`config.mk`:
```
export PLATFORM = asap7
export DESIGN_NAME = fetch_pc
export DESIGN_NICKNAME = d
export VERILOG_FILES = /design/src/rtl/fetch_pc.sv
export SDC_FILE = /design/constraint.sdc
export NUM_CORES = 1
export LEC_CHECK = 0
export ABC_AREA = 1
export BUFFER_PORTS_ARGS = -buffer_cell BUFx2_ASAP7_75t_R
export CORE_MARGIN = 3
export CORE_UTILIZATION = 47
export CORNER = WC
export CTS_BUF_LIST = BUFx2_ASAP7_75t_R
export CTS_CLUSTER_SIZE = 8
export DETAILED_ROUTE_END_ITERATION = 16
export GPL_TIMING_DRIVEN = 0
export PLACE_DENSITY = 0.84
export SYNTH_ARGS = -nofsm -noshare
export SYNTH_HDL_FRONTEND = slang
export SYNTH_SLANG_ARGS = --single-unit
```
`constraint.sdc`:
```
# times in ps, capacitances in fF
create_clock -name i_clk -period 370 [get_ports i_clk]
set_input_delay 111 -clock i_clk [delete_from_list [all_inputs] [get_ports i_clk]]
set_output_delay 111 -clock i_clk [all_outputs]
set_load 1 [all_outputs]
```
`src/rtl/fetch_pc.sv`:
```
// Fetch program counter with decode-stage PC/prediction registers.
// Optional 8-entry direct-mapped BTB compiled in with `define FETCH_BTB_EN.
module fetch_pc (
  input  logic        i_clk,
  input  logic        i_reset,
  input  logic        i_stall_fetch,
  input  logic        i_stall_decode,
  input  logic        i_flush_decode,
  input  logic        i_redirect,
  input  logic [31:0] i_redirect_pc,
  input  logic        i_br_update,
  input  logic [31:0] i_br_pc,
  input  logic        i_br_taken,
  input  logic [31:0] i_br_target,
  output logic [31:0] o_pc,
  output logic [31:0] o_pc_decode,
  output logic [31:0] o_pc4_decode,
  output logic        o_pred_taken_decode,
  output logic [31:0] o_pred_target_decode
);

  logic [31:0] pc_plus4;
  logic        pred_taken;
  logic [31:0] pred_next;
  logic [31:0] pc_next;

  assign pc_plus4 = o_pc + 32'd4;

`ifdef FETCH_BTB_EN
  logic [7:0]  btb_valid;
  logic [26:0] btb_tag    [8];
  logic [31:0] btb_target [8];
  logic [1:0]  btb_ctr    [8];
  logic [2:0]  rd_idx;
  logic [2:0]  wr_idx;
  logic        wr_hit;

  assign rd_idx = o_pc[4:2];
  assign wr_idx = i_br_pc[4:2];
  assign wr_hit = btb_valid[wr_idx] && (btb_tag[wr_idx] == i_br_pc[31:5]);

  // Lookup reads the arrays as they were before this edge's update.
  always_comb begin
    pred_taken = btb_valid[rd_idx] && (btb_tag[rd_idx] == o_pc[31:5]) &&
                 btb_ctr[rd_idx][1];
    pred_next  = pred_taken ? btb_target[rd_idx] : pc_plus4;
  end

  // Only the valid bits need reset; data fields are qualified by valid.
  always_ff @(posedge i_clk or negedge i_reset) begin
    if (!i_reset) begin
      btb_valid <= '0;
    end else if (i_br_update && !wr_hit && i_br_taken) begin
      btb_valid[wr_idx] <= 1'b1;
    end
  end

  always_ff @(posedge i_clk) begin
    if (i_br_update) begin
      if (wr_hit) begin
        if (i_br_taken) begin
          btb_ctr[wr_idx]    <= (btb_ctr[wr_idx] == 2'd3) ? 2'd3 : btb_ctr[wr_idx] + 2'd1;
          btb_target[wr_idx] <= {i_br_target[31:2], 2'b00};
        end else begin
          btb_ctr[wr_idx]    <= (btb_ctr[wr_idx] == 2'd0) ? 2'd0 : btb_ctr[wr_idx] - 2'd1;
        end
      end else if (i_br_taken) begin
        btb_tag[wr_idx]    <= i_br_pc[31:5];
        btb_target[wr_idx] <= {i_br_target[31:2], 2'b00};
        btb_ctr[wr_idx]    <= 2'd2;
      end
    end
  end

  logic unused_btb;
  assign unused_btb = ^{i_br_pc[1:0], i_br_target[1:0]};
`else
  always_comb begin
    pred_taken = 1'b0;
    pred_next  = pc_plus4;
  end

  logic unused_btb;
  assign unused_btb = ^{i_br_update, i_br_pc, i_br_taken, i_br_target};
`endif

  logic unused_redirect_bits;
  assign unused_redirect_bits = ^i_redirect_pc[1:0];

  // Redirect beats fetch stall; target is forced word-aligned.
  always_comb begin
    pc_next = pred_next;
    if (i_redirect) begin
      pc_next = {i_redirect_pc[31:2], 2'b00};
    end else if (i_stall_fetch) begin
      pc_next = o_pc;
    end
  end

  always_ff @(posedge i_clk or negedge i_reset) begin
    if (!i_reset) begin
      o_pc <= 32'd0;
    end else begin
      o_pc <= pc_next;
    end
  end

  // Loaded on the same edge the instruction memory latches memory[o_pc].
  always_ff @(posedge i_clk or negedge i_reset) begin
    if (!i_reset) begin
      o_pc_decode          <= 32'd0;
      o_pc4_decode         <= 32'd0;
      o_pred_taken_decode  <= 1'b0;
      o_pred_target_decode <= 32'd0;
    end else if (i_stall_decode) begin
      o_pc_decode          <= o_pc_decode;
      o_pc4_decode         <= o_pc4_decode;
      o_pred_taken_decode  <= o_pred_taken_decode;
      o_pred_target_decode <= o_pred_target_decode;
    end else if (i_flush_decode) begin
      o_pc_decode          <= 32'd0;
      o_pc4_decode         <= 32'd0;
      o_pred_taken_decode  <= 1'b0;
      o_pred_target_decode <= 32'd0;
    end else begin
      o_pc_decode          <= o_pc;
      o_pc4_decode         <= pc_plus4;
      o_pred_taken_decode  <= pred_taken;
      o_pred_target_decode <= pred_next;
    end
  end

endmodule

```
==> qor.csv, run 1 <==
metric,value,unit
max cap viols,0,
"leading cell types in the layout, fill and taps excluded","173 x BUFx2_ASAP7_75t_R, 153 x BUFx3_ASAP7_75t_R, 91 x DFFASRHQNx1_ASAP7_75t_R, 91 x TIEHIx1_ASAP7_75t_R, 53 x INVx2_ASAP7_75t_R",
leakage dissipation,1350,nW
First DRT Iteration DRCs,163,
Final Util,0.731,
clock tree from TritonCTS,done,
M4 Wirelength,382,microns
clock transition at the register clock pins on the worst setup and hold paths after CTS,71,ps
data required time of the worst path,442,ps
total design power,0.547,mW
wl on M2,720,microns
slew at the pin closest to its max-slew limit,107,ps
final worst-path cycle share,1.16,
type of destination of the critical path,flop,
multi-input gate area in the final layout,35.1,sq um
final hold slack,16.5,ps
Post-Synthesis Cells,529,
number of distinct standard cells referenced by the synthesized netlist,25,
"Arr. time, crit path",501,ps
Final setup viols,155,
RSZ-0062 raised after global routing,true,
Mean Syn Cell Area,0.144,sq um
post-detail-place hpwl,1700,microns
maximum vdd drop,1780,uV
site row count,46,
"Area growth, synth to finish",51.2,%
highest clock rate,2330,MHz
total via count after detailed routing,6508,
register-to-register setup slack,-59,ps
synthesized area,76.2,sq um
nets@finish,1040,
minimum clock period after layout,429,ps
Final GP Congestion,0.551,
Final Max Slew Viols,0,
layout filler cell count,670,
number of top-level design ports,233,
Detailed Routing Iterations Pass 1,4,
total DRC errors in the routed layout,0,
number of port buffers,160,
"most common cell after layout, fill and taps aside",BUFx2_ASAP7_75t_R,
maximum number of pins on one net before global-route repair,40,
clock buffer count from CTS,9,
WL per Instance,2.34,microns
cell area power density,4750,nW/um^2
M3 wire length,1160,microns
Critical Path Source Type,flop,
later-pin clock latency in the skew report,108,ps
floorplan die width,18.7,microns
Post-Route WL,2420,microns
primary flip-flop cell chosen by synthesis mapping,DFFASRHQNx1_ASAP7_75t_R,
H-tree Lvls,3,
fraction of synthesis flops using an asynchronous set or reset pin,1.00,
headroom to the max-slew limit,0.666,
worst clock skew,11.7,ps
Setup WS post-layout,-58.8,ps
overall die area,351,sq um
Via density,6.30,
share of cells above drive strength 1,0.540,
CTS Sinks,91,
standard cell core area,158,sq um
class of the tightest hold or removal check,in -> reg,
type of the setup path with the least slack,reg -> reg,
global-route wire length before repair,3420,microns
Inserted Diodes,0,
global-route usage over all layers,0.0789,
vertical extent of the die,18.7,microns
Sequential cell area,34.5,sq um
final non-filler cell area,115,sq um
fraction of the yosys area taken by sequential cells,0.453,
starting utilization of the core area,0.483,
via count of the first global-routing pass,5956,
synthesis-stage register bit count,91,
Final ANT Viol Nets,0,
result of the run,"complete, but fails checks",
hold violation count in the final report,0,
clk root buf,BUFx2_ASAP7_75t_R,
"critical path fanouts, max",7,
Bufs on Longest Clock Path,2,
pre-CTS setup slack,-44.2,ps
post-place instance area,95.2,sq um
leftover overflow at the end of global routing,0,
YS warnings,1,
failing checks,negative setup slack,
## kinds of logic (layout without fill, tap and decap cells)
family,count (synthesis),count (layout),share of synthesized area
AO/OA/AOI/OAI,126,126,0.217
XOR/XNOR,21,21,0.0444
buffers and inverters,158,478,0.114
flip-flops,91,91,0.453
other,2,94,0.00115
AND/OR/NAND/NOR,131,131,0.170
## final timing paths
path	start	endpoint	cells after the start
max in group asynchronous	i_reset	o_pc_decode[2]$_DFFE_PN0N_	3
worst max register to register	o_pc[7]$_DFFE_PN0P_	o_pred_target_decode[10]$_DFFE_PN0N_	7
min in group asynchronous	i_reset	o_pc_decode[24]$_DFFE_PN0N_	2
worst max-delay path	o_pc[7]$_DFFE_PN0P_	o_pred_target_decode[10]$_DFFE_PN0N_	7
worst min-delay path	i_redirect_pc[21]	o_pc[21]$_DFFE_PN0P_	3
worst min register to register	o_pc_decode[11]$_DFFE_PN0N_	o_pc_decode[11]$_DFFE_PN0N_	2
## per-stage QoR
| stage | TNS (ps) | instances |
|---|---|---|
| 6_report | -3562 | 1033 |
| 5_1_grt | -6409 | 1033 |
| 4_1_cts | -3712 | 997 |
| 3_5_place_dp | -1317 | 875 |
| 3_3_place_gp | -2466 | 873 |
| 2_1_floorplan | -71.5 | 621 |
## Yosys cell counts (2+ instances only)
cell type | instances | area [sq um]
NAND2x2_ASAP7_75t_R | 5 | 0.729
DFFASRHQNx1_ASAP7_75t_R | 91 | 34.5
AO22x1_ASAP7_75t_R | 40 | 5.25
NOR3x1_ASAP7_75t_R | 4 | 0.642
NOR2x1_ASAP7_75t_R | 44 | 3.85
INVx1_ASAP7_75t_R | 94 | 4.11
NAND2x1_ASAP7_75t_R | 56 | 4.90
AO31x2_ASAP7_75t_R | 2 | 0.467
NOR2x2_ASAP7_75t_R | 6 | 0.875
BUFx2_ASAP7_75t_R | 60 | 4.37
NAND3x1_ASAP7_75t_R | 5 | 0.802
OAI22x1_ASAP7_75t_R | 10 | 1.46
AO21x1_ASAP7_75t_R | 3 | 0.262
XOR2x2_ASAP7_75t_R | 20 | 3.21
INVx2_ASAP7_75t_R | 4 | 0.233
AO221x1_ASAP7_75t_R | 4 | 0.583
AOI21x1_ASAP7_75t_R | 3 | 0.350
OAI21x1_ASAP7_75t_R | 41 | 4.78
AND2x2_ASAP7_75t_R | 9 | 0.787
AOI22x1_ASAP7_75t_R | 23 | 3.35
## where the power goes
part           leakage (nW)  total, mW  switching [mW]  internal [mW]
clock                  14.7      0.103          0.0771         0.0260
combinational          1140      0.239           0.115          0.123
sequential              196      0.205          0.0136          0.191
## layer usage
metal	track usage	share of wire	up-vias
M7	0	0	-
M6	0	0	0
M5	0.0298	0.062	0
M4	0.0487	0.16	113
M3	0.158	0.48	534
M2	0.150	0.30	3496
M1	-	-	2365
## registers in the layout, summed over array words and instances, names as in the netlist
name,cells
o_pc,30
o_pc_decode,30
o_pred_target_decode,31
## timing repair
action	4_1_cts	5_1_grt
resized for setup	285	23
endpoints found under the hold margin	14	0
endpoints found under the setup margin	172	178
hold buffers	1	0
pin swaps	36	31
setup buffers	105	41
## worst max-delay path, cell delays in order (launching register included)
cell	delay [ps]
DFFASRHQNx1_ASAP7_75t_R	127
BUFx6f_ASAP7_75t_R	43
NOR2x2_ASAP7_75t_R	33
NAND2x2_ASAP7_75t_R	27
NOR2x2_ASAP7_75t_R	50
BUFx3_ASAP7_75t_R	44
XOR2x2_ASAP7_75t_R	44
OAI22x1_ASAP7_75t_R	22
## cell type report
class,instances,share of cell area
plain buffers,60,0.0424
clock buffers,10,0.00633
clock inverters,6,0.00342
inverters,98,0.0436
multi-input cells,278,0.305
flip-flops and latches,91,0.300
well taps,92,0.0233
tie cells,94,0.0357
repair buffers,304,0.240
No activity file was read; power rests on OpenSTA's default activity.
==> run 2: changes to the inputs <==
ABC_AREA = default   (was 1)
==> run 2 against run 1 <==
The run still ends with negative setup slack unresolved. Cell count up 6.8%. Non-clock buffer count up 62. Die area up 0.40%. Register-to-register slack worse by 69 ps. Total power up 3.5%. Synthesized area up 0.58%. Core utilization up 2.8 points. Clock skew down 0.44 ps. Critical path type unchanged.
==> qor.csv, run 2 <==
metric,value,unit,change
result of the run,"complete, but fails checks",,unchanged
failing checks,negative setup slack,,unchanged
number of cells traversed by the worst register-to-register path,6,,was 7
number of port buffers,161,,was 160
GR Util M4,0.0401,,was 0.0487
RSZ-0062 raised after global routing,true,,unchanged
type of the setup path with the least slack,reg -> reg,,unchanged
Bufs on Longest Clock Path,2,,unchanged
share of the synthesized area in the top cell type,0.450,,was 0.453
Final setup viols,181,,was 155
worst clock skew,11.3,ps,was 11.7 ps
CTS Sinks,91,,unchanged
Mean Syn Cell Area,0.136,sq um,was 0.144 sq um
proportion of power drawn by flip-flops and latches,0.361,,was 0.375
register-to-register setup slack,-128,ps,was -59 ps
maximum vdd drop,1610,uV,was 1780 uV
global route hottest layer,M3,,unchanged
final worst-path cycle share,1.35,,was 1.16
highest clock rate,2010,MHz,was 2330 MHz
First DRT Iteration DRCs,207,,was 163
Top Registers,"o_pred_target_decode (31), o_pc (30), o_pc_decode (30)",,unchanged
internal cell power,0.358,mW,was 0.340 mW
maximum number of pins on one net before global-route repair,27,,was 40
global-route wire length before repair,3890,microns,was 3420 microns
Largest register FFs,31,,unchanged
pre-CTS setup slack,-163,ps,was -44.2 ps
crit path capture,o_pred_target_decode[27]$_DFFE_PN0N_,,was o_pred_target_decode[10]$_DFFE_PN0N_
H-tree Lvls,3,,unchanged
clk root buf,BUFx2_ASAP7_75t_R,,unchanged
max cap viols,0,,unchanged
M3 track demand over resource,0.186,,was 0.158
count of placed standard cells including taps,910,,was 875
Inserted Diodes,0,,unchanged
Setup WS post-layout,-128,ps,was -58.8 ps
nets@finish,1110,,was 1040
synthesis-stage register bit count,91,,unchanged
most frequent cells after synthesis,"98 x INVx1_ASAP7_75t_R, 91 x DFFASRHQNx1_ASAP7_75t_R, 78 x BUFx2_ASAP7_75t_R, 53 x OR3x1_ASAP7_75t_R, 39 x OAI21x1_ASAP7_75t_R",,"was 94 x INVx1_ASAP7_75t_R, 91 x DFFASRHQNx1_ASAP7_75t_R, 60 x BUFx2_ASAP7_75t_R, 56 x NAND2x1_ASAP7_75t_R, 44 x NOR2x1_ASAP7_75t_R"
fraction of the yosys area taken by sequential cells,0.450,,was 0.453
later-pin clock latency in the skew report,110,ps,was 108 ps
floorplan die width,18.8,microns,was 18.7 microns
overall die area,352,sq um,was 351 sq um
"most common cell after layout, fill and taps aside",BUFx2_ASAP7_75t_R,,unchanged
global-route usage over all layers,0.0902,,was 0.0789
Critical Path Source Type,flop,,unchanged
YS warnings,1,,unchanged
site row count,46,,unchanged
class of the tightest hold or removal check,in -> reg,,unchanged
clock buffer count from CTS,9,,unchanged
Via density,7.09,,was 6.30
primary flip-flop cell chosen by synthesis mapping,DFFASRHQNx1_ASAP7_75t_R,,unchanged
Sequential cell area,34.5,sq um,unchanged
Finished Layout Cells,1103,,was 1033
type of destination of the critical path,flop,,unchanged
Final GP Congestion,0.590,,was 0.551
Detailed Routing Iterations Pass 1,4,,unchanged
library cell with the highest instance count after synthesis,INVx1_ASAP7_75t_R,,unchanged
Sw Pwr,0.207,mW,was 0.205 mW
synthesized area,76.6,sq um,was 76.2 sq um
via count of the first global-routing pass,6529,,was 5956
fraction of synthesis flops using an asynchronous set or reset pin,1.00,,unchanged
Post-Synthesis Cells,562,,was 529
leakage dissipation,1540,nW,was 1350 nW
"Area growth, synth to finish",56.1,%,was 51.2%
starting utilization of the core area,0.486,,was 0.483
post-synthesis cell type with the largest combined area,DFFASRHQNx1_ASAP7_75t_R,,unchanged
fraction of power consumed by combinational cells,0.448,,was 0.437
minimum clock period after layout,498,ps,was 429 ps
multi-input gate area in the final layout,31.8,sq um,was 35.1 sq um
terminus of the critical flop-to-flop path,o_pred_target_decode[27]$_DFFE_PN0N_,,was o_pred_target_decode[10]$_DFFE_PN0N_
worst flop-to-flop path startpoint,o_pc[20]$_DFFE_PN0P_,,was o_pc[7]$_DFFE_PN0P_
Final Max Slew Viols,0,,unchanged
Top reg by flops,o_pred_target_decode,,unchanged
share of cells above drive strength 1,0.576,,was 0.540
slew at the pin closest to its max-slew limit,133,ps,was 107 ps
largest cells by area after synthesis,"DFFASRHQNx1_ASAP7_75t_R 45%, BUFx2_ASAP7_75t_R 7.4%, OR3x1_ASAP7_75t_R 6.1%",,"was DFFASRHQNx1_ASAP7_75t_R 45%, AO22x1_ASAP7_75t_R 6.9%, NAND2x1_ASAP7_75t_R 6.4%"
standard cell core area,158,sq um,unchanged
data required time of the worst path,451,ps,was 442 ps
hold violation count in the final report,0,,unchanged
vertical extent of the die,18.8,microns,was 18.7 microns
"critical path fanouts, max",5,,was 7
Clock power frac,0.191,,was 0.188
leftover overflow at the end of global routing,0,,unchanged
share of total power consumed by net switching,0.366,,was 0.376
clock transition at the register clock pins on the worst setup and hold paths after CTS,71,ps,about the same
post-detail-place hpwl,1870,microns,was 1700 microns
Post-Route WL,2980,microns,was 2420 microns
startpoint of the tightest hold check path,i_redirect_pc[5],,was i_redirect_pc[21]
number of top-level design ports,233,,unchanged
headroom to the max-slew limit,0.584,,was 0.666
number of distinct standard cells referenced by the synthesized netlist,40,,was 25
layout filler cell count,559,,was 670
Critical path origin,o_pc[20]$_DFFE_PN0P_,,was o_pc[7]$_DFFE_PN0P_
total via count after detailed routing,7825,,was 6508
M2 global-route usage,0.175,,was 0.150
WL per Instance,2.70,microns,was 2.34 microns
cell area power density,4740,nW/um^2,was 4750 nW/um^2
total DRC errors in the routed layout,0,,unchanged
"Arr. time, crit path",579,ps,was 501 ps
clock tree from TritonCTS,done,,unchanged
"leading cell types in the layout, fill and taps excluded","209 x BUFx2_ASAP7_75t_R, 149 x BUFx3_ASAP7_75t_R, 91 x DFFASRHQNx1_ASAP7_75t_R, 91 x TIEHIx1_ASAP7_75t_R, 68 x BUFx6f_ASAP7_75t_R",,"was 173 x BUFx2_ASAP7_75t_R, 153 x BUFx3_ASAP7_75t_R, 91 x DFFASRHQNx1_ASAP7_75t_R, 91 x TIEHIx1_ASAP7_75t_R, 53 x INVx2_ASAP7_75t_R"
Final ANT Viol Nets,0,,unchanged
-- run 2: cell count changes after synthesis, moves of 11 or more --
cell	change
OR2x2_ASAP7_75t_R	+11
OR4x1_ASAP7_75t_R	+12
NAND2x1_ASAP7_75t_R	-47
BUFx2_ASAP7_75t_R	+18
AND3x1_ASAP7_75t_R	+15
OR3x1_ASAP7_75t_R	+53
AO21x1_ASAP7_75t_R	+29
XOR2x2_ASAP7_75t_R	-18
NOR2x1_ASAP7_75t_R	-35
XNOR2x2_ASAP7_75t_R	+19
AO32x1_ASAP7_75t_R	+11
AOI22x1_ASAP7_75t_R	-22
AO22x1_ASAP7_75t_R	-29
-- run 2: final cells by class --
cell class	instances	share of cell area
clock buffers	9	0.00549
flip-flops and latches	91	0.289
tie cells	94	0.0344
clock inverters	7	0.00451
well taps	92	0.0224
plain buffers	73	0.0532
multi-input cells	286	0.266
repair buffers	353	0.280
inverters	98	0.0456
-- run 2: cells by family after synthesis --
logic type	count (synthesis)	synth area share
compound gates	115	0.181
simple gates	150	0.183
flops	91	0.450
xor+xnor	21	0.0440
buf+inv	183	0.140
other cells	2	0.00114
-- run 2: worst min path at each step --
stage	end	slack [ps]	depth (start not counted)
finish	o_pc[5]$_DFFE_PN0P_	16	2
global route	o_pc[5]$_DFFE_PN0P_	9	2
CTS	o_pc_decode[25]$_DFFE_PN0N_	2	1
detailed placement	o_pc_decode[8]$_DFFE_PN0N_	82	1
global placement	o_pc_decode[25]$_DFFE_PN0N_	81	1
floorplan	o_pc_decode[5]$_DFFE_PN0N_	79	1
-- run 2: per-stage QoR --
stage                util  area (sq um)  power, mW  hold slack [ps]  setup TNS (ps)
finish              0.759           120      0.567             16.4           -8249
global route        0.759           120      0.583             9.13          -10063
CTS                 0.728           115      0.543             1.86           -7604
detailed placement  0.610          96.2      0.374             82.5           -5218
global placement    0.604          95.3      0.369             81.3           -6589
floorplan               -          80.8      0.309             79.0           -3604
-- run 2: critical path, cell delays in order, from the launching register on --
cell	delay [ps]
DFFASRHQNx1_ASAP7_75t_R	112
BUFx6f_ASAP7_75t_R	37
OR4x2_ASAP7_75t_R	72
OR4x2_ASAP7_75t_R	82
OR3x1_ASAP7_75t_R	66
OR4x2_ASAP7_75t_R	74
NAND3x1_ASAP7_75t_R	25
-- run 2: timing repair --
action / 4_1_cts / 5_1_grt
hold buffers: 0 / 1
endpoints found under the hold margin: 0 / 18
setup endpoints to repair: 179 / 179
resized for setup: 328 / 42
pin swaps: 23 / 40
setup buffers: 132 / 62
-- run 2: power by group through the flow --
stage / registers, mW / logic (mW) / clock network [mW]
floorplan: 0.211 / 0.0986 / 0
global placement: 0.214 / 0.156 / 0
detailed placement: 0.214 / 0.160 / 0
CTS: 0.203 / 0.234 / 0.107
global route: 0.205 / 0.263 / 0.114
finish: 0.204 / 0.254 / 0.108
-- run 2: routing by layer --
layer  share of wire  wire (microns)  vias to the layer above
M7            0.0017               5                        -
M6            0.0020               6                        4
M5             0.069             205                        8
M4              0.18             528                      187
M3              0.48            1430                      991
M2              0.27             806                     4027
M1                 -               -                     2608
==> run 3: changes to the inputs <==
ABC_AREA = 1   (was default)
GPL_TIMING_DRIVEN = default   (was 0)
==> run 3 against run 2 <==
The run still ends with negative setup slack unresolved. Critical path depth fell by 2. Sequential power barely moved. Total power shrank 4.2%. Global-route usage down 1.1 points. Die area is 0.39% lower. Non-clock buffer count fell by 75. Core utilization shrank 3.8 points. Cell count shrank 7.5%. Worst setup slack improved by 66 ps. Critical path type is now reg -> out. Sequential share of layout area increased by 1.5 points.
==> qor.csv, run 3 (synthesized netlist as in run 1, its figures left out) <==
metric,value,unit,change
cell area power density,4780,nW/um^2,was 4740 nW/um^2
post-place instance area,94.7,sq um,was 96.2 sq um
type of the setup path with the least slack,reg -> out,,was reg -> reg
critical path's top delay family,flip-flops,,was simple AND/OR/NAND/NOR gates
CP cell instances,BUFx3 -> INVx2 -> BUFx6f -> BUFx6f,,was BUFx6f -> OR4x2 -> OR4x2 -> OR3x1 -> OR4x2 -> NAND3x1
final non-filler cell area,114,sq um,was 120 sq um
slew at the pin closest to its max-slew limit,218,ps,was 133 ps
worst clock skew,13.2,ps,was 11.3 ps
Finished Layout Cells,1020,,was 1103
Top Registers,"o_pred_target_decode (31), o_pc (30), o_pc_decode (30)",,unchanged
Post-Route WL,2460,microns,was 2980 microns
share of cells above drive strength 1,0.547,,was 0.576
headroom to the max-slew limit,0.319,,was 0.584
total DRC errors in the routed layout,0,,unchanged
data required time of the worst path,259,ps,was 451 ps
Final Util,0.720,,was 0.759
terminus of the critical flop-to-flop path,o_pred_target_decode[22]$_DFFE_PN0N_,,was o_pred_target_decode[27]$_DFFE_PN0N_
Bufs on Longest Clock Path,2,,unchanged
Via density,6.43,,was 7.09
Final ANT Viol Nets,0,,unchanged
"Area growth, synth to finish",49.1,%,was 56.1%
Inserted Diodes,0,,unchanged
starting utilization of the core area,0.483,,was 0.486
global-route wire length before repair,3480,microns,was 3890 microns
number of top-level design ports,233,,unchanged
"most common cell after layout, fill and taps aside",BUFx2_ASAP7_75t_R,,unchanged
clock transition at the register clock pins on the worst setup and hold paths after CTS,64,ps,was 71 ps
CTS Sinks,91,,unchanged
Largest register FFs,31,,unchanged
number of cells traversed by the worst register-to-register path,8,,was 6
Final setup viols,156,,was 181
Detailed Routing Iterations Pass 1,4,,unchanged
number of port buffers,161,,unchanged
Final Max Slew Viols,0,,unchanged
multi-input gate area in the final layout,35.9,sq um,was 31.8 sq um
total via count after detailed routing,6557,,was 7825
site row count,46,,unchanged
highest clock rate,2320,MHz,was 2010 MHz
nets@finish,1027,,was 1110
CP peak stage delay,114,ps,was 112 ps
standard cell core area,158,sq um,unchanged
via count of the first global-routing pass,6015,,was 6529
RSZ-0062 raised after global routing,true,,unchanged
fraction of power consumed by combinational cells,0.433,,was 0.448
WL per Instance,2.41,microns,was 2.70 microns
Top reg by flops,o_pred_target_decode,,unchanged
crit path max-delay cell type,DFFASRHQNx1_ASAP7_75t_R,,unchanged
CTS hold repair buffers,0,,unchanged
clock buffer count from CTS,9,,unchanged
leftover overflow at the end of global routing,0,,unchanged
"Arr. time, crit path",320,ps,was 579 ps
share of total power consumed by net switching,0.377,,was 0.366
failing checks,negative setup slack,,unchanged
H-tree Lvls,3,,unchanged
class of the tightest hold or removal check,in -> async,,was in -> reg
vertical extent of the die,18.7,microns,was 18.8 microns
Setup WS post-layout,-61.3,ps,was -128 ps
floorplan die width,18.7,microns,was 18.8 microns
register-to-register setup slack,-38,ps,was -128 ps
setup total negative slack,-2468,ps,was -8249 ps
cell type with the highest occurrence count on the critical path,BUFx6f_ASAP7_75t_R,,was OR4x2_ASAP7_75t_R
Sw Pwr,0.205,mW,was 0.207 mW
maximum number of pins on one net before global-route repair,33,,was 27
maximum vdd drop,1850,uV,was 1610 uV
leakage dissipation,1260,nW,was 1540 nW
worst flop-to-flop path startpoint,o_pc[3]$_DFFE_PN0P_,,was o_pc[20]$_DFFE_PN0P_
"critical path fanouts, max",2,,was 5
max cap viols,0,,unchanged
internal cell power,0.337,mW,was 0.358 mW
"leading cell types in the layout, fill and taps excluded","169 x BUFx2_ASAP7_75t_R, 166 x BUFx3_ASAP7_75t_R, 91 x DFFASRHQNx1_ASAP7_75t_R, 91 x TIEHIx1_ASAP7_75t_R, 49 x INVx1_ASAP7_75t_R",,"was 209 x BUFx2_ASAP7_75t_R, 149 x BUFx3_ASAP7_75t_R, 91 x DFFASRHQNx1_ASAP7_75t_R, 91 x TIEHIx1_ASAP7_75t_R, 68 x BUFx6f_ASAP7_75t_R"
First DRT Iteration DRCs,142,,was 207
overall die area,351,sq um,was 352 sq um
minimum clock period after layout,431,ps,was 498 ps
sum of buffers and inverters on the critical path,4,,was 1
global-route usage over all layers,0.0794,,was 0.0902
Sequential cell area,34.5,sq um,unchanged
clock tree from TritonCTS,done,,unchanged
Critical Path Source Type,flop,,unchanged
Final GP Congestion,0.571,,was 0.590
clk root buf,BUFx2_ASAP7_75t_R,,unchanged
type of destination of the critical path,output pin,,was flop
post-detail-place hpwl,1690,microns,was 1870 microns
final worst-path cycle share,1.17,,was 1.35
result of the run,"complete, but fails checks",,unchanged
hold violation count in the final report,0,,unchanged
Clock power frac,0.193,,was 0.191
proportion of power drawn by flip-flops and latches,0.374,,was 0.361
later-pin clock latency in the skew report,107,ps,was 110 ps
layout filler cell count,631,,was 559
pre-CTS setup slack,-14.9,ps,was -163 ps
count of placed standard cells including taps,868,,was 910
run 3: worst max-delay path by stage:
stage                          from                                    to  slack, ps  depth (start not counted)
2_1_floorplan   o_pc[2]$_DFFE_PN0P_  o_pred_target_decode[15]$_DFFE_PN0N_         -8                          6
3_3_place_gp    o_pc[8]$_DFFE_PN0P_                  o_pc[24]$_DFFE_PN0P_         -9                          6
3_5_place_dp    o_pc[8]$_DFFE_PN0P_  o_pred_target_decode[30]$_DFFE_PN0N_        -15                          7
4_1_cts        o_pc[21]$_DFFE_PN0P_                              o_pc[21]        -60                          4
5_1_grt        o_pc[21]$_DFFE_PN0P_                              o_pc[21]        -78                          4
6_report       o_pc[21]$_DFFE_PN0P_                              o_pc[21]        -61                          4
run 3: power groups by stage:
stage                     combinational, mW  sequential (mW)  clock, mW
after global routing                  0.247            0.204      0.112
final                                 0.235            0.203      0.105
after global placement                0.158            0.212          0
after detailed placement              0.160            0.212          0
after CTS                             0.221            0.202      0.103
after floorplan                      0.0987            0.211          0
run 3: final cells by class:
| type | count | share of cell area |
|---|---|---|
| clock buffer | 13 | 0.00835 |
| clock inverter | 3 | 0.00167 |
| inverter | 98 | 0.0452 |
| multi-input combinational | 278 | 0.317 |
| sequential | 91 | 0.304 |
| tap | 92 | 0.0236 |
| tie | 94 | 0.0362 |
| timing repair buffer | 351 | 0.264 |
run 3: metal layers:
| layer | global-route usage | vias to the layer above | wire [microns] |
|---|---|---|---|
| M6 | 0 | 0 | 0 |
| M4 | 0.0463 | 107 | 351 |
| M1 | - | 2338 | - |
| M3 | 0.161 | 532 | 1230 |
| M5 | 0.0290 | 2 | 137 |
| M2 | 0.152 | 3578 | 739 |
| M7 | 0 | - | 0 |
run 3: worst register-to-register path, stage by stage (launching register included):
cell and delay [ps]:
DFFASRHQNx1_ASAP7_75t_R 108, BUFx3_ASAP7_75t_R 39, NOR2x2_ASAP7_75t_R 33, NAND2x2_ASAP7_75t_R 36
NOR2x2_ASAP7_75t_R 32, BUFx6f_ASAP7_75t_R 39, NAND3x2_ASAP7_75t_R 21, XOR2x1_ASAP7_75t_R 46
OAI21x1_ASAP7_75t_R 22
run 3: repair_timing:
item,in CTS,in global routing
pin swaps,55,53
endpoints found under the setup margin,164,178
gates resized for setup,256,37
setup buffers,97,43
run 3: per-stage QoR:
step	power, mW	hold WS [ps]
final	0.543	14.2
after global routing	0.563	4.34
after CTS	0.526	13.6
after detailed placement	0.372	83.7
after global placement	0.369	84.1
after floorplan	0.310	78.6
